`config.mk`:
```
export PLATFORM = ihp-sg13g2
export DESIGN_NAME = x_andn_pipe
export DESIGN_NICKNAME = d
export VERILOG_FILES = /design/src/rtl/x_andn_pipe.sv
export SDC_FILE = /design/constraint.sdc
export NUM_CORES = 1
export LEC_CHECK = 0
export BUFFER_PORTS_ARGS = -buffer_cell sg13g2_buf_2
export CAP_MARGIN = 25
export CORE_AREA = 18 18 81 84
export CTS_CLUSTER_DIAMETER = 80
export DETAILED_ROUTE_END_ITERATION = 6
export DIE_AREA = 0 0 99 102
export HOLD_SLACK_MARGIN = 0.05
export PLACE_DENSITY = 0.47
export RECOVER_POWER = 100
export SETUP_SLACK_MARGIN = 0.2
export SLEW_MARGIN = 10
export SYNTH_ARGS = -nofsm -noshare
export SYNTH_HDL_FRONTEND = slang
export SYNTH_SLANG_ARGS = --single-unit
```
`constraint.sdc`:
```
create_clock -name CLK -period 1.04 [get_ports CLK]
set_input_delay 0.156 -clock CLK [delete_from_list [all_inputs] [get_ports CLK]]
set_output_delay 0.156 -clock CLK [all_outputs]
set_load 0.02 [all_outputs]
```
`src/rtl/x_andn_pipe.sv`:
```
// Pipelined N-operand AND/NAND reduction tree with valid/ready handshake.
// Each stage combines STAGE_FANIN operands per node; inversion is applied at the output.
module x_andn_pipe #(
    parameter int INPUTS      = 4,
    parameter int WIDTH       = 1,
    parameter int STAGE_FANIN = 2
) (
    input  logic                    CLK,
    input  logic                    SRST,
    input  logic                    CE,
    input  logic [INPUTS*WIDTH-1:0] I,
    input  logic                    INV,
    input  logic                    I_VALID,
    output logic                    I_READY,
    output logic [WIDTH-1:0]        O,
    output logic                    O_VALID,
    input  logic                    O_READY
);

    function automatic int calc_stages(input int n, input int f);
        int s;
        int c;
        s = 1;
        c = (n + f - 1) / f;
        while (c > 1) begin
            c = (c + f - 1) / f;
            s = s + 1;
        end
        return s;
    endfunction

    localparam int S = calc_stages(INPUTS, STAGE_FANIN);

    typedef logic [WIDTH-1:0] word_t;

    word_t        tap    [S+1][INPUTS];
    word_t        data_q [S][INPUTS];
    word_t        data_d [S][INPUTS];
    logic [S-1:0] valid_q, valid_d;
    logic [S-1:0] inv_q, inv_d;
    logic [S-1:0] ready;
    logic [S:0]   vtap, itap;
    word_t        fin;

    // Stage j reads tap[j]: tap[0] is the input port, tap[j+1] is stage j's registers.
    always_comb begin
        for (int k = 0; k < INPUTS; k++) begin
            tap[0][k] = I[k*WIDTH +: WIDTH];
            for (int j = 0; j < S; j++) begin
                tap[j+1][k] = data_q[j][k];
            end
        end
        vtap = {valid_q, I_VALID};
        itap = {inv_q, INV};
    end

    // A stage may load when it is empty or its successor is loading in the same cycle.
    always_comb begin
        ready      = '0;
        ready[S-1] = CE & ~SRST & (~valid_q[S-1] | O_READY);
        for (int j = S - 2; j >= 0; j--) begin
            ready[j] = CE & ~SRST & (~valid_q[j] | ready[j+1]);
        end
    end

    always_comb begin
        int idx;
        idx     = 0;
        valid_d = valid_q;
        inv_d   = inv_q;
        for (int j = 0; j < S; j++) begin
            for (int k = 0; k < INPUTS; k++) begin
                data_d[j][k] = data_q[j][k];
            end
        end
        // Nodes with no real source stay all-ones, which pads partial groups harmlessly.
        for (int j = 0; j < S; j++) begin
            if (ready[j]) begin
                valid_d[j] = vtap[j];
                inv_d[j]   = itap[j];
                for (int k = 0; k < INPUTS; k++) begin
                    data_d[j][k] = '1;
                    for (int m = 0; m < STAGE_FANIN; m++) begin
                        idx = k * STAGE_FANIN + m;
                        if (idx < INPUTS) begin
                            data_d[j][k] = data_d[j][k] & tap[j][idx];
                        end
                    end
                end
            end
        end
    end

    always_ff @(posedge CLK) begin
        if (SRST) begin
            valid_q <= '0;
            inv_q   <= '0;
            for (int j = 0; j < S; j++) begin
                for (int k = 0; k < INPUTS; k++) begin
                    data_q[j][k] <= '0;
                end
            end
        end else begin
            valid_q <= valid_d;
            inv_q   <= inv_d;
            for (int j = 0; j < S; j++) begin
                for (int k = 0; k < INPUTS; k++) begin
                    data_q[j][k] <= data_d[j][k];
                end
            end
        end
    end

    // Padding nodes of the last stage are all-ones, so ANDing every node yields node 0.
    always_comb begin
        fin = '1;
        for (int k = 0; k < INPUTS; k++) begin
            fin = fin & data_q[S-1][k];
        end
        O       = '0;
        O_VALID = 1'b0;
        if (!SRST) begin
            O       = inv_q[S-1] ? ~fin : fin;
            O_VALID = valid_q[S-1];
        end
        I_READY = ready[0];
    end

endmodule

```
* Word-level counts from Yosys, hierarchy flattened
Memories as Yosys holds them, arrays and structs flattened.
Index checks and enable logic that the tools add are counted.
W data, S select, Z words.
** Cells by class
- Mux-type cells :: 16
- Bitwise operators :: 24
** Operator list (number)
- $mux W1 :: 14
- $and A1 B1 Y1 :: 10
- $or A1 B1 Y1 :: 10
- $mux W4 :: 2
- $not A1 Y1 :: 4
** Word-level totals
- Flip-flop bits (word level) :: 4
- RAM bits :: 8
- Input port bits :: 10
- Output and inout port bits :: 3
- Logic and storage cells :: 45
- Memories :: 1
** Memories
- data_q :: depth 2, bits a word 4, rd ports 2, clocked after memory_dff 0, wr ports 2, line 37 : word_t data_q [S][INPUTS];

* Depth between registers and ports, before layout
Gate-level depths: netlist of the first run.
- Depth in word-level cells :: 7
- Depth in mapped cells :: 4
- Gate-level depth less buffers :: 3

* Worst setup path before layout of the first run
OpenSTA, ideal clock, no wires.
- Path type :: flip-flop to flip-flop
- Start point :: register valid_q[1]
- End point :: memory data_q[0][3] (netlist name)
- Library setup time :: 0.122 ns
- Data arrival time :: 0.635 ns
- Data required time :: 0.918 ns
- Slack :: 0.283 ns
- Stages on the path, launching flop included :: 4
- Buffers on the path :: 0
- Clock period less this slack :: 0.757 ns
- Cell sequence :: dfrbpq_1 > nor2b_2 > a21o_2 > mux2_1
** RTL lines
- start: declaration :: line 39 : logic [S-1:0] valid_q, valid_d;
- start signal: assignment :: line 104 : valid_q <= valid_d;
- end: declaration :: line 37

* Worst setup path after layout of the first run
- Start point :: register valid_q[1]
- End point :: output port I_READY
** On the way
- Word-level cells in the longest chain between the ends :: 5
** RTL lines
- $not A1 Y1 :: line 60 : ready[S-1] = CE & ~SRST & (~valid_q[S-1] | O_READY);
- $or A1 B1 Y1 :: line 60
- $and A1 B1 Y1 :: line 60
- $or A1 B1 Y1 :: line 62 : ready[j] = CE & ~SRST & (~valid_q[j] | ready[j+1]);
- $and A1 B1 Y1 :: line 62
- end: declaration :: line 14 : output logic I_READY,
Every way passes these cells.

==> impl_metrics.py, run 1 <==
metrics = {
    "status": {
        "outcome": "finished clean",
    },
    "power": {
        "static_power_due_to_leakage_uw": 0.180,
        "power.share.switching_pct": 15.0,
        "power.density_nw_per_um2": 641,
        "power.switching_uw": 112,
        "seqPwrFrac_pct": 73.4,
        "share_comb_of_total_power_pct": 8.9,
        "p_total_uw": 745,
        "max-vdd-ir-drop_mv": 4.13,
        "internal_power_uw": 633,
        "power.clock.fraction_pct": 17.8,
    },
    "setup_path": {
        "worstPathCellList": "nor2b_1 -> a21o_2 -> inv_1 -> buf_8",
        "crit_buf_inv": 2,
        "cp_data_arrival_time_ns": 0.76,
        "worst_path_dominant_cell_family": "flip-flops",
        "worst_path_max_delay_cell": "sg13g2_dfrbpq_1",
        "worstSetupEndpointType": "output port",
        "critical_path_required_ns": 0.88,
        "crit_path_start_kind": "register",
        "timing.critical_path.slowest_cell_delay_ns": 0.21,
        "critical_path_class": "reg2out",
        "r2r_cells": 4,
        "worst_setup_path_startpoint": "valid_q[1]$_SDFFE_PP0P_",
        "worst-path-max-fanout": 4,
        "critical_path_cell_count": 4,
        "reg2reg_from": "valid_q[1]$_SDFFE_PP0P_",
        "setup.reg_to_reg.worst_slack_ns": 0.14,
    },
    "logic_synthesis": {
        "synth-warning-count": 1,
        "syn_area_um2": 894,
        "synth.largest_area_cell": "sg13g2_dfrbpq_1",
        "synth_seq_area_share_pct": 54.8,
        "postSynthRegisterBits": 10,
        "synth_cell_type_count": 20,
        "synth_top_area_share_pct": 54.8,
        "synth.top_cells.by_area": "sg13g2_dfrbpq_1, sg13g2_mux2_1, sg13g2_a21oi_1, sg13g2_o21ai_1, sg13g2_nor2b_1",
        "most_instantiated_flip_flop_cell_in_the_synthesis_netlist": "sg13g2_dfrbpq_1",
        "postSynthAreaPerCell_um2": 17.9,
        "ys_top_cells_by_count": "sg13g2_dfrbpq_1, sg13g2_a21oi_1, sg13g2_o21ai_1",
        "post_synth_inst_count": 50,
        "synthMostInstantiatedCell": "sg13g2_dfrbpq_1",
    },
    "routing": {
        "dr_total_vias": 414,
        "top_signal_layer_used": "Metal4",
        "wl_per_cell_um": 18.8,
        "drt-initial-drc-count": 26,
        "route.metal4.wl_um": 16,
        "firstDrtPassIters": 3,
        "remaining_antenna_violation_count": 0,
        "routed_metal3_length_um": 709,
        "detail_route.drc_violations": 0,
        "length_of_routed_wiring_on_metal2_um": 853,
        "vias_per_cell": 4.93,
        "drt-total-wl_mm": 1.58,
    },
    "floorplanning": {
        "core_area_um2": 4010,
        "die-width_um": 99,
        "design.die.area_um2": 10100,
        "dieHeight_um": 102,
        "start_util_pct": 22.3,
        "floorplan.rows": 17,
        "floorplan.tapcells": 0,
        "pin_count": 13,
    },
    "timing": {
        "rsz_0062_raised_after_global_routing": "true",
        "timing.final.max_slew_violations": 0,
        "final_period_minus_worst_setup_slack_ns": 0.919,
        "worst_slew_pin_slew_ns": 0.123,
        "final.setup_skew_ns": 0.00149,
        "finalSetupViolCount": 0,
        "timing_limited_maximum_frequency_mhz": 1090,
        "final_hold_viol_count": 0,
        "max_slew_margin_pct": 95.1,
        "fanout_violations": 0,
        "fin_tns_setup_ns": 0,
        "finalCritPeriodShare_pct": 88.4,
    },
    "clocking": {
        "cts_max_level": 1,
        "worst_setup_hold_path_clk_slew_ns": 0.05,
        "cts_tree": "done",
        "cts.root.buffer_cell": "sg13g2_buf_2",
        "clock_latency_ns": 0.16,
        "cts_max_path_buffers": 2,
        "clkSinkCount": 10,
        "cts_made_buffers": 3,
    },
    "final_layout": {
        "syn2layout_area_growth_pct": 29.8,
        "antenna_cells": 0,
        "fin_util_pct": 29.0,
        "fin_nets": 96,
        "layout-drive-gt1-share_pct": 19.0,
    },
    "worst_hold_path": {
        "hold_critical_path_depth": 3,
        "hold_removal_path_class": "in2reg",
        "hp-start": "I_VALID",
    },
    "job": {
        "cap_violations": 0,
    },
    "global_route": {
        "grt_use_total_pct": 2.30,
        "vias_in_the_first_global_route": 412,
        "grt_max_degree": 8,
        "initial_antenna_violation_count": 0,
        "grt_pass1_wl_mm": 2.38,
        "total_gr_overflow": 0,
    },
    "place": {
        "port_buf_inserts": 12,
        "gp_routability_congestion": 0.475,
    },
}
## flip-flops by register name, summed over array words and instances (netlist names)
name,cells
data_q,6
inv_q,2
valid_q,2
## layout by cell type, fill, tap and decap left out, drive strengths merged
cell	count
nand3	3
xor2	1
o21ai	5
nand2b	2
a21o	1
mux2	3
nand2	2
dfrbpq	10
inv	3
a22oi	1
buf	27
and2	2
tiehi	10
nor2	3
nor2b	5
nand4	1
a21oi	5
## final cells by class
type                    instances  area [µm²]
fillers                       284        2850
flip-flops and latches         10         490
multi-input cells              34         347
repair buffers                 24         209
tie cells                      10        72.6
clock buffers                   3        27.2
inverters                       3        16.3
## metrics by stage
stage / cell area, µm² / cells / setup slack, ns / hold slack (ns)
floorplan: 960 / 59 / 0.283 / 0.262
global placement: 1050 / 71 / 0.220 / 0.284
detailed placement: 1050 / 71 / 0.216 / 0.291
CTS: 1100 / 77 / 0.148 / 0.167
global route: 1160 / 84 / 0.0171 / 0.157
finish: 1160 / 84 / 0.121 / 0.171
## tightest hold or removal path: stages
cell            delay (ns)
sg13g2_buf_2          0.06
sg13g2_nand2_1        0.03
sg13g2_a21oi_1        0.05
## final timing paths
kind / end
max: I_READY
min: valid_q[0]$_SDFFE_PP0P_
max reg2reg: data_q[0][3]$_SDFFCE_PP0P_
min reg2reg: data_q[0][1]$_SDFFCE_PP0P_
## cell families after synthesis
logic type,share of synthesized area (%)
AO/OA/AOI/OAI,13.0
flip-flops,54.8
XOR/XNOR,1.62
buffers and inverters,5.27
AND/OR/NAND/NOR,18.5
multiplexers,6.09
other,0.811
## metal layers
layer   GRT usage [%]  vias to the layer above
Metal5              0                        -
Metal1              -                      234
Metal4              0                        0
Metal3           3.72                        5
Metal2           5.69                      175
## timing repair
item | CTS | global route
hold buffers | 0 | 0
hold endpoints to repair | 0 | 0
gates resized for setup | 2 | 5
setup endpoints to repair | 2 | 5
pin swaps | 1 | 2
setup buffers | 3 | 7
## power groups by stage
stage / combinational, µW / clock, µW / sequential (µW)
after floorplan: 40.9 / 0 / 553
after global placement: 57.5 / 0 / 556
after detailed placement: 58.1 / 0 / 555
after CTS: 59.6 / 142 / 548
after global routing: 73.3 / 161 / 546
final: 66.0 / 132 / 547
No activity file was read; power rests on OpenSTA's default activity.
==> run 2, diff against run 1 <==
--- a/config.mk
+++ b/config.mk
@@ -12,10 +12,10 @@
 export DETAILED_ROUTE_END_ITERATION = 6
 export DIE_AREA = 0 0 99 102
 export HOLD_SLACK_MARGIN = 0.05
-export PLACE_DENSITY = 0.47
+export PLACE_DENSITY = 0.49
 export RECOVER_POWER = 100
 export SETUP_SLACK_MARGIN = 0.2
-export SLEW_MARGIN = 10
+export SLEW_MARGIN = 40
 export SYNTH_ARGS = -nofsm -noshare
 export SYNTH_HDL_FRONTEND = slang
 export SYNTH_SLANG_ARGS = --single-unit
==> constraint.sdc (replaced) <==
create_clock -name CLK -period 0.8 [get_ports CLK]
set_input_delay 0.12 -clock CLK [delete_from_list [all_inputs] [get_ports CLK]]
set_output_delay 0.12 -clock CLK [all_outputs]
set_load 0.02 [all_outputs]
==> impl_metrics.py, run 2 (synthesized netlist as in run 1, its figures left out) <==
metrics = {
    "final_layout": {
        "largest_register_ff_count": 6,
        "layout_commonest_cell": "sg13g2_buf_2",
        "antenna_cells": 0,
        "most-common-layout-cells": "sg13g2_buf_2, sg13g2_tiehi, sg13g2_dfrbpq_1, sg13g2_buf_1, sg13g2_o21ai_1",
        "final_cell_count_no_fill": 81,
        "layout-drive-gt1-share_pct": 27.2,
        "largest-register": "data_q",
        "fin_nets": 93,
        "syn2layout_area_growth_pct": 30.8,
        "fin_util_pct": 29.2,
        "top_regs": "data_q (6), inv_q (2), valid_q (2)",
        "final.fill_count": 290,
    },
    "power": {
        "p_total_uw": 979,
        "power.density_nw_per_um2": 836,
        "max-vdd-ir-drop_mv": 3.66,
        "static_power_due_to_leakage_uw": 0.180,
    },
    "clocking": {
        "cts.root.buffer_cell": "sg13g2_buf_2",
        "clock_latency_ns": 0.16,
        "cts_tree": "done",
        "cts_made_buffers": 3,
        "clkSinkCount": 10,
        "worst_setup_hold_path_clk_slew_ns": 0.06,
        "ctsHoldBuffers": 0,
        "cts_max_path_buffers": 2,
        "cts_max_level": 1,
    },
    "timing": {
        "final_hold_viol_count": 0,
        "finalWorstSetupSlack_ns": -0.0346,
        "timing_limited_maximum_frequency_mhz": 1200,
        "finalCritPeriodShare_pct": 104,
        "max_slew_margin_pct": 93.8,
        "timing.final.max_slew_violations": 0,
        "fanout_violations": 0,
        "final.setup_skew_ns": 0.00890,
        "finalSetupViolCount": 2,
        "final_period_minus_worst_setup_slack_ns": 0.835,
        "rsz_0062_raised_after_global_routing": "true",
        "worst_slew_pin_slew_ns": 0.156,
    },
    "floorplanning": {
        "floorplan.tapcells": 0,
        "design.die.area_um2": 10100,
        "die-width_um": 99,
        "start_util_pct": 22.3,
        "floorplan.rows": 17,
        "core_area_um2": 4010,
        "pin_count": 13,
        "dieHeight_um": 102,
    },
    "setup_path": {
        "critical_path_class": "reg2out",
        "r2r_cells": 4,
        "worstSetupEndpointType": "output port",
        "setup.reg_to_reg.worst_slack_ns": 0.02,
        "reg2reg_from": "valid_q[1]$_SDFFE_PP0P_",
        "reg2reg_to": "data_q[0][2]$_SDFFCE_PP0P_",
        "worst_setup_path_startpoint": "data_q[1][1]$_SDFFE_PP0P_",
        "crit_path_start_kind": "register",
        "cp_data_arrival_time_ns": 0.71,
        "critical_path.endpoint": "O",
        "critical_path_required_ns": 0.68,
        "worst-path-max-fanout": 2,
    },
    "routing": {
        "remaining_antenna_violation_count": 0,
        "drt-initial-drc-count": 35,
        "detail_route.drc_violations": 0,
        "wl_per_cell_um": 19.5,
        "vias_per_cell": 4.85,
        "drt-total-wl_mm": 1.58,
        "dr_total_vias": 393,
        "firstDrtPassIters": 4,
    },
    "global_route": {
        "grt_use_total_pct": 2.51,
        "grt_pass1_wl_mm": 2.60,
        "total_gr_overflow": 0,
        "initial_antenna_violation_count": 0,
        "vias_in_the_first_global_route": 418,
        "grt_max_degree": 9,
    },
    "place": {
        "gp_routability_congestion": 0.498,
        "dp_hpwl_mm": 1.24,
        "detailedPlace.worstSlack_ns": 0.0675,
        "place.detailed.instances": 73,
        "port_buf_inserts": 12,
    },
    "status": {
        "violations": "setup timing",
        "outcome": "finished, violations left",
    },
    "worst_hold_path": {
        "hold_removal_path_class": "in2reg",
    },
    "job": {
        "cap_violations": 0,
    },
}
[run 2: cell types whose count changed in the layout (fill, tap and decap cells not counted)]
cell             delta
sg13g2_dfrbpq_1     -1
sg13g2_inv_2        +1
sg13g2_a21oi_1      -1
sg13g2_inv_1        -1
sg13g2_dfrbpq_2     +1
sg13g2_buf_1        -5
sg13g2_a21oi_2      +1
sg13g2_buf_2        +1
sg13g2_nor2b_2      +1
sg13g2_nor2b_1      -1
sg13g2_buf_8        +1
[run 2: where the power goes]
part           switching (µW)  internal (µW)
clock                     100           74.6
combinational            42.2           50.8
sequential               8.18            703
total                     150            828
[run 2: worst min-delay path by stage]
stage                  from                       to  slack [ns]  cells after the start
finish                 SRST  valid_q[0]$_SDFFE_PP0P_        0.11                      2
global route           SRST  valid_q[0]$_SDFFE_PP0P_        0.10                      2
CTS                    SRST  valid_q[0]$_SDFFE_PP0P_        0.11                      2
detailed placement     SRST  valid_q[0]$_SDFFE_PP0P_        0.29                      2
global placement       SRST  valid_q[0]$_SDFFE_PP0P_        0.28                      2
floorplan           I_VALID  valid_q[0]$_SDFFE_PP0P_        0.23                      2
[run 2: repair_timing]
item / in CTS / in global routing
setup buffers: 4 / 1
endpoints found under the setup margin: 12 / 12
pin swaps: 7 / 4
resized for setup: 3 / 5
[run 2: cell type report]
type	instances	area [µm²]	share of cell area [%]
repair buffers	21	205	17.5
multi-input cells	34	356	30.4
clock buffers	3	27.2	2.33
inverters	3	18.1	1.55
tie cells	10	72.6	6.20
flip-flops and latches	10	492	42.0
[run 2: metrics by stage]
stage / cell area (µm²) / hold slack, ns / TNS (ns)
2_1_floorplan: 960 / 0.226 / 0
6_report: 1170 / 0.111 / -0.0663
3_5_place_dp: 1070 / 0.287 / 0
4_1_cts: 1130 / 0.108 / -0.105
5_1_grt: 1170 / 0.100 / -0.284
3_3_place_gp: 1070 / 0.276 / 0
[run 2: metal layers]
metal / part of all wire [%] / vias to the layer above / track usage [%] / routed length (µm)
Metal1: - / 228 / - / -
Metal2: 51 / 161 / 5.78 / 804
Metal3: 48 / 4 / 4.38 / 764
Metal4: 0.57 / 0 / 0 / 9
Metal5: 0 / - / 0 / 0
[run 2: worst max-delay path: stages, from the launching register on]
cell             delay [ns]
sg13g2_dfrbpq_2        0.20
sg13g2_nand3_1         0.09
sg13g2_xor2_1          0.11
sg13g2_nor2_1          0.06
sg13g2_buf_2           0.11
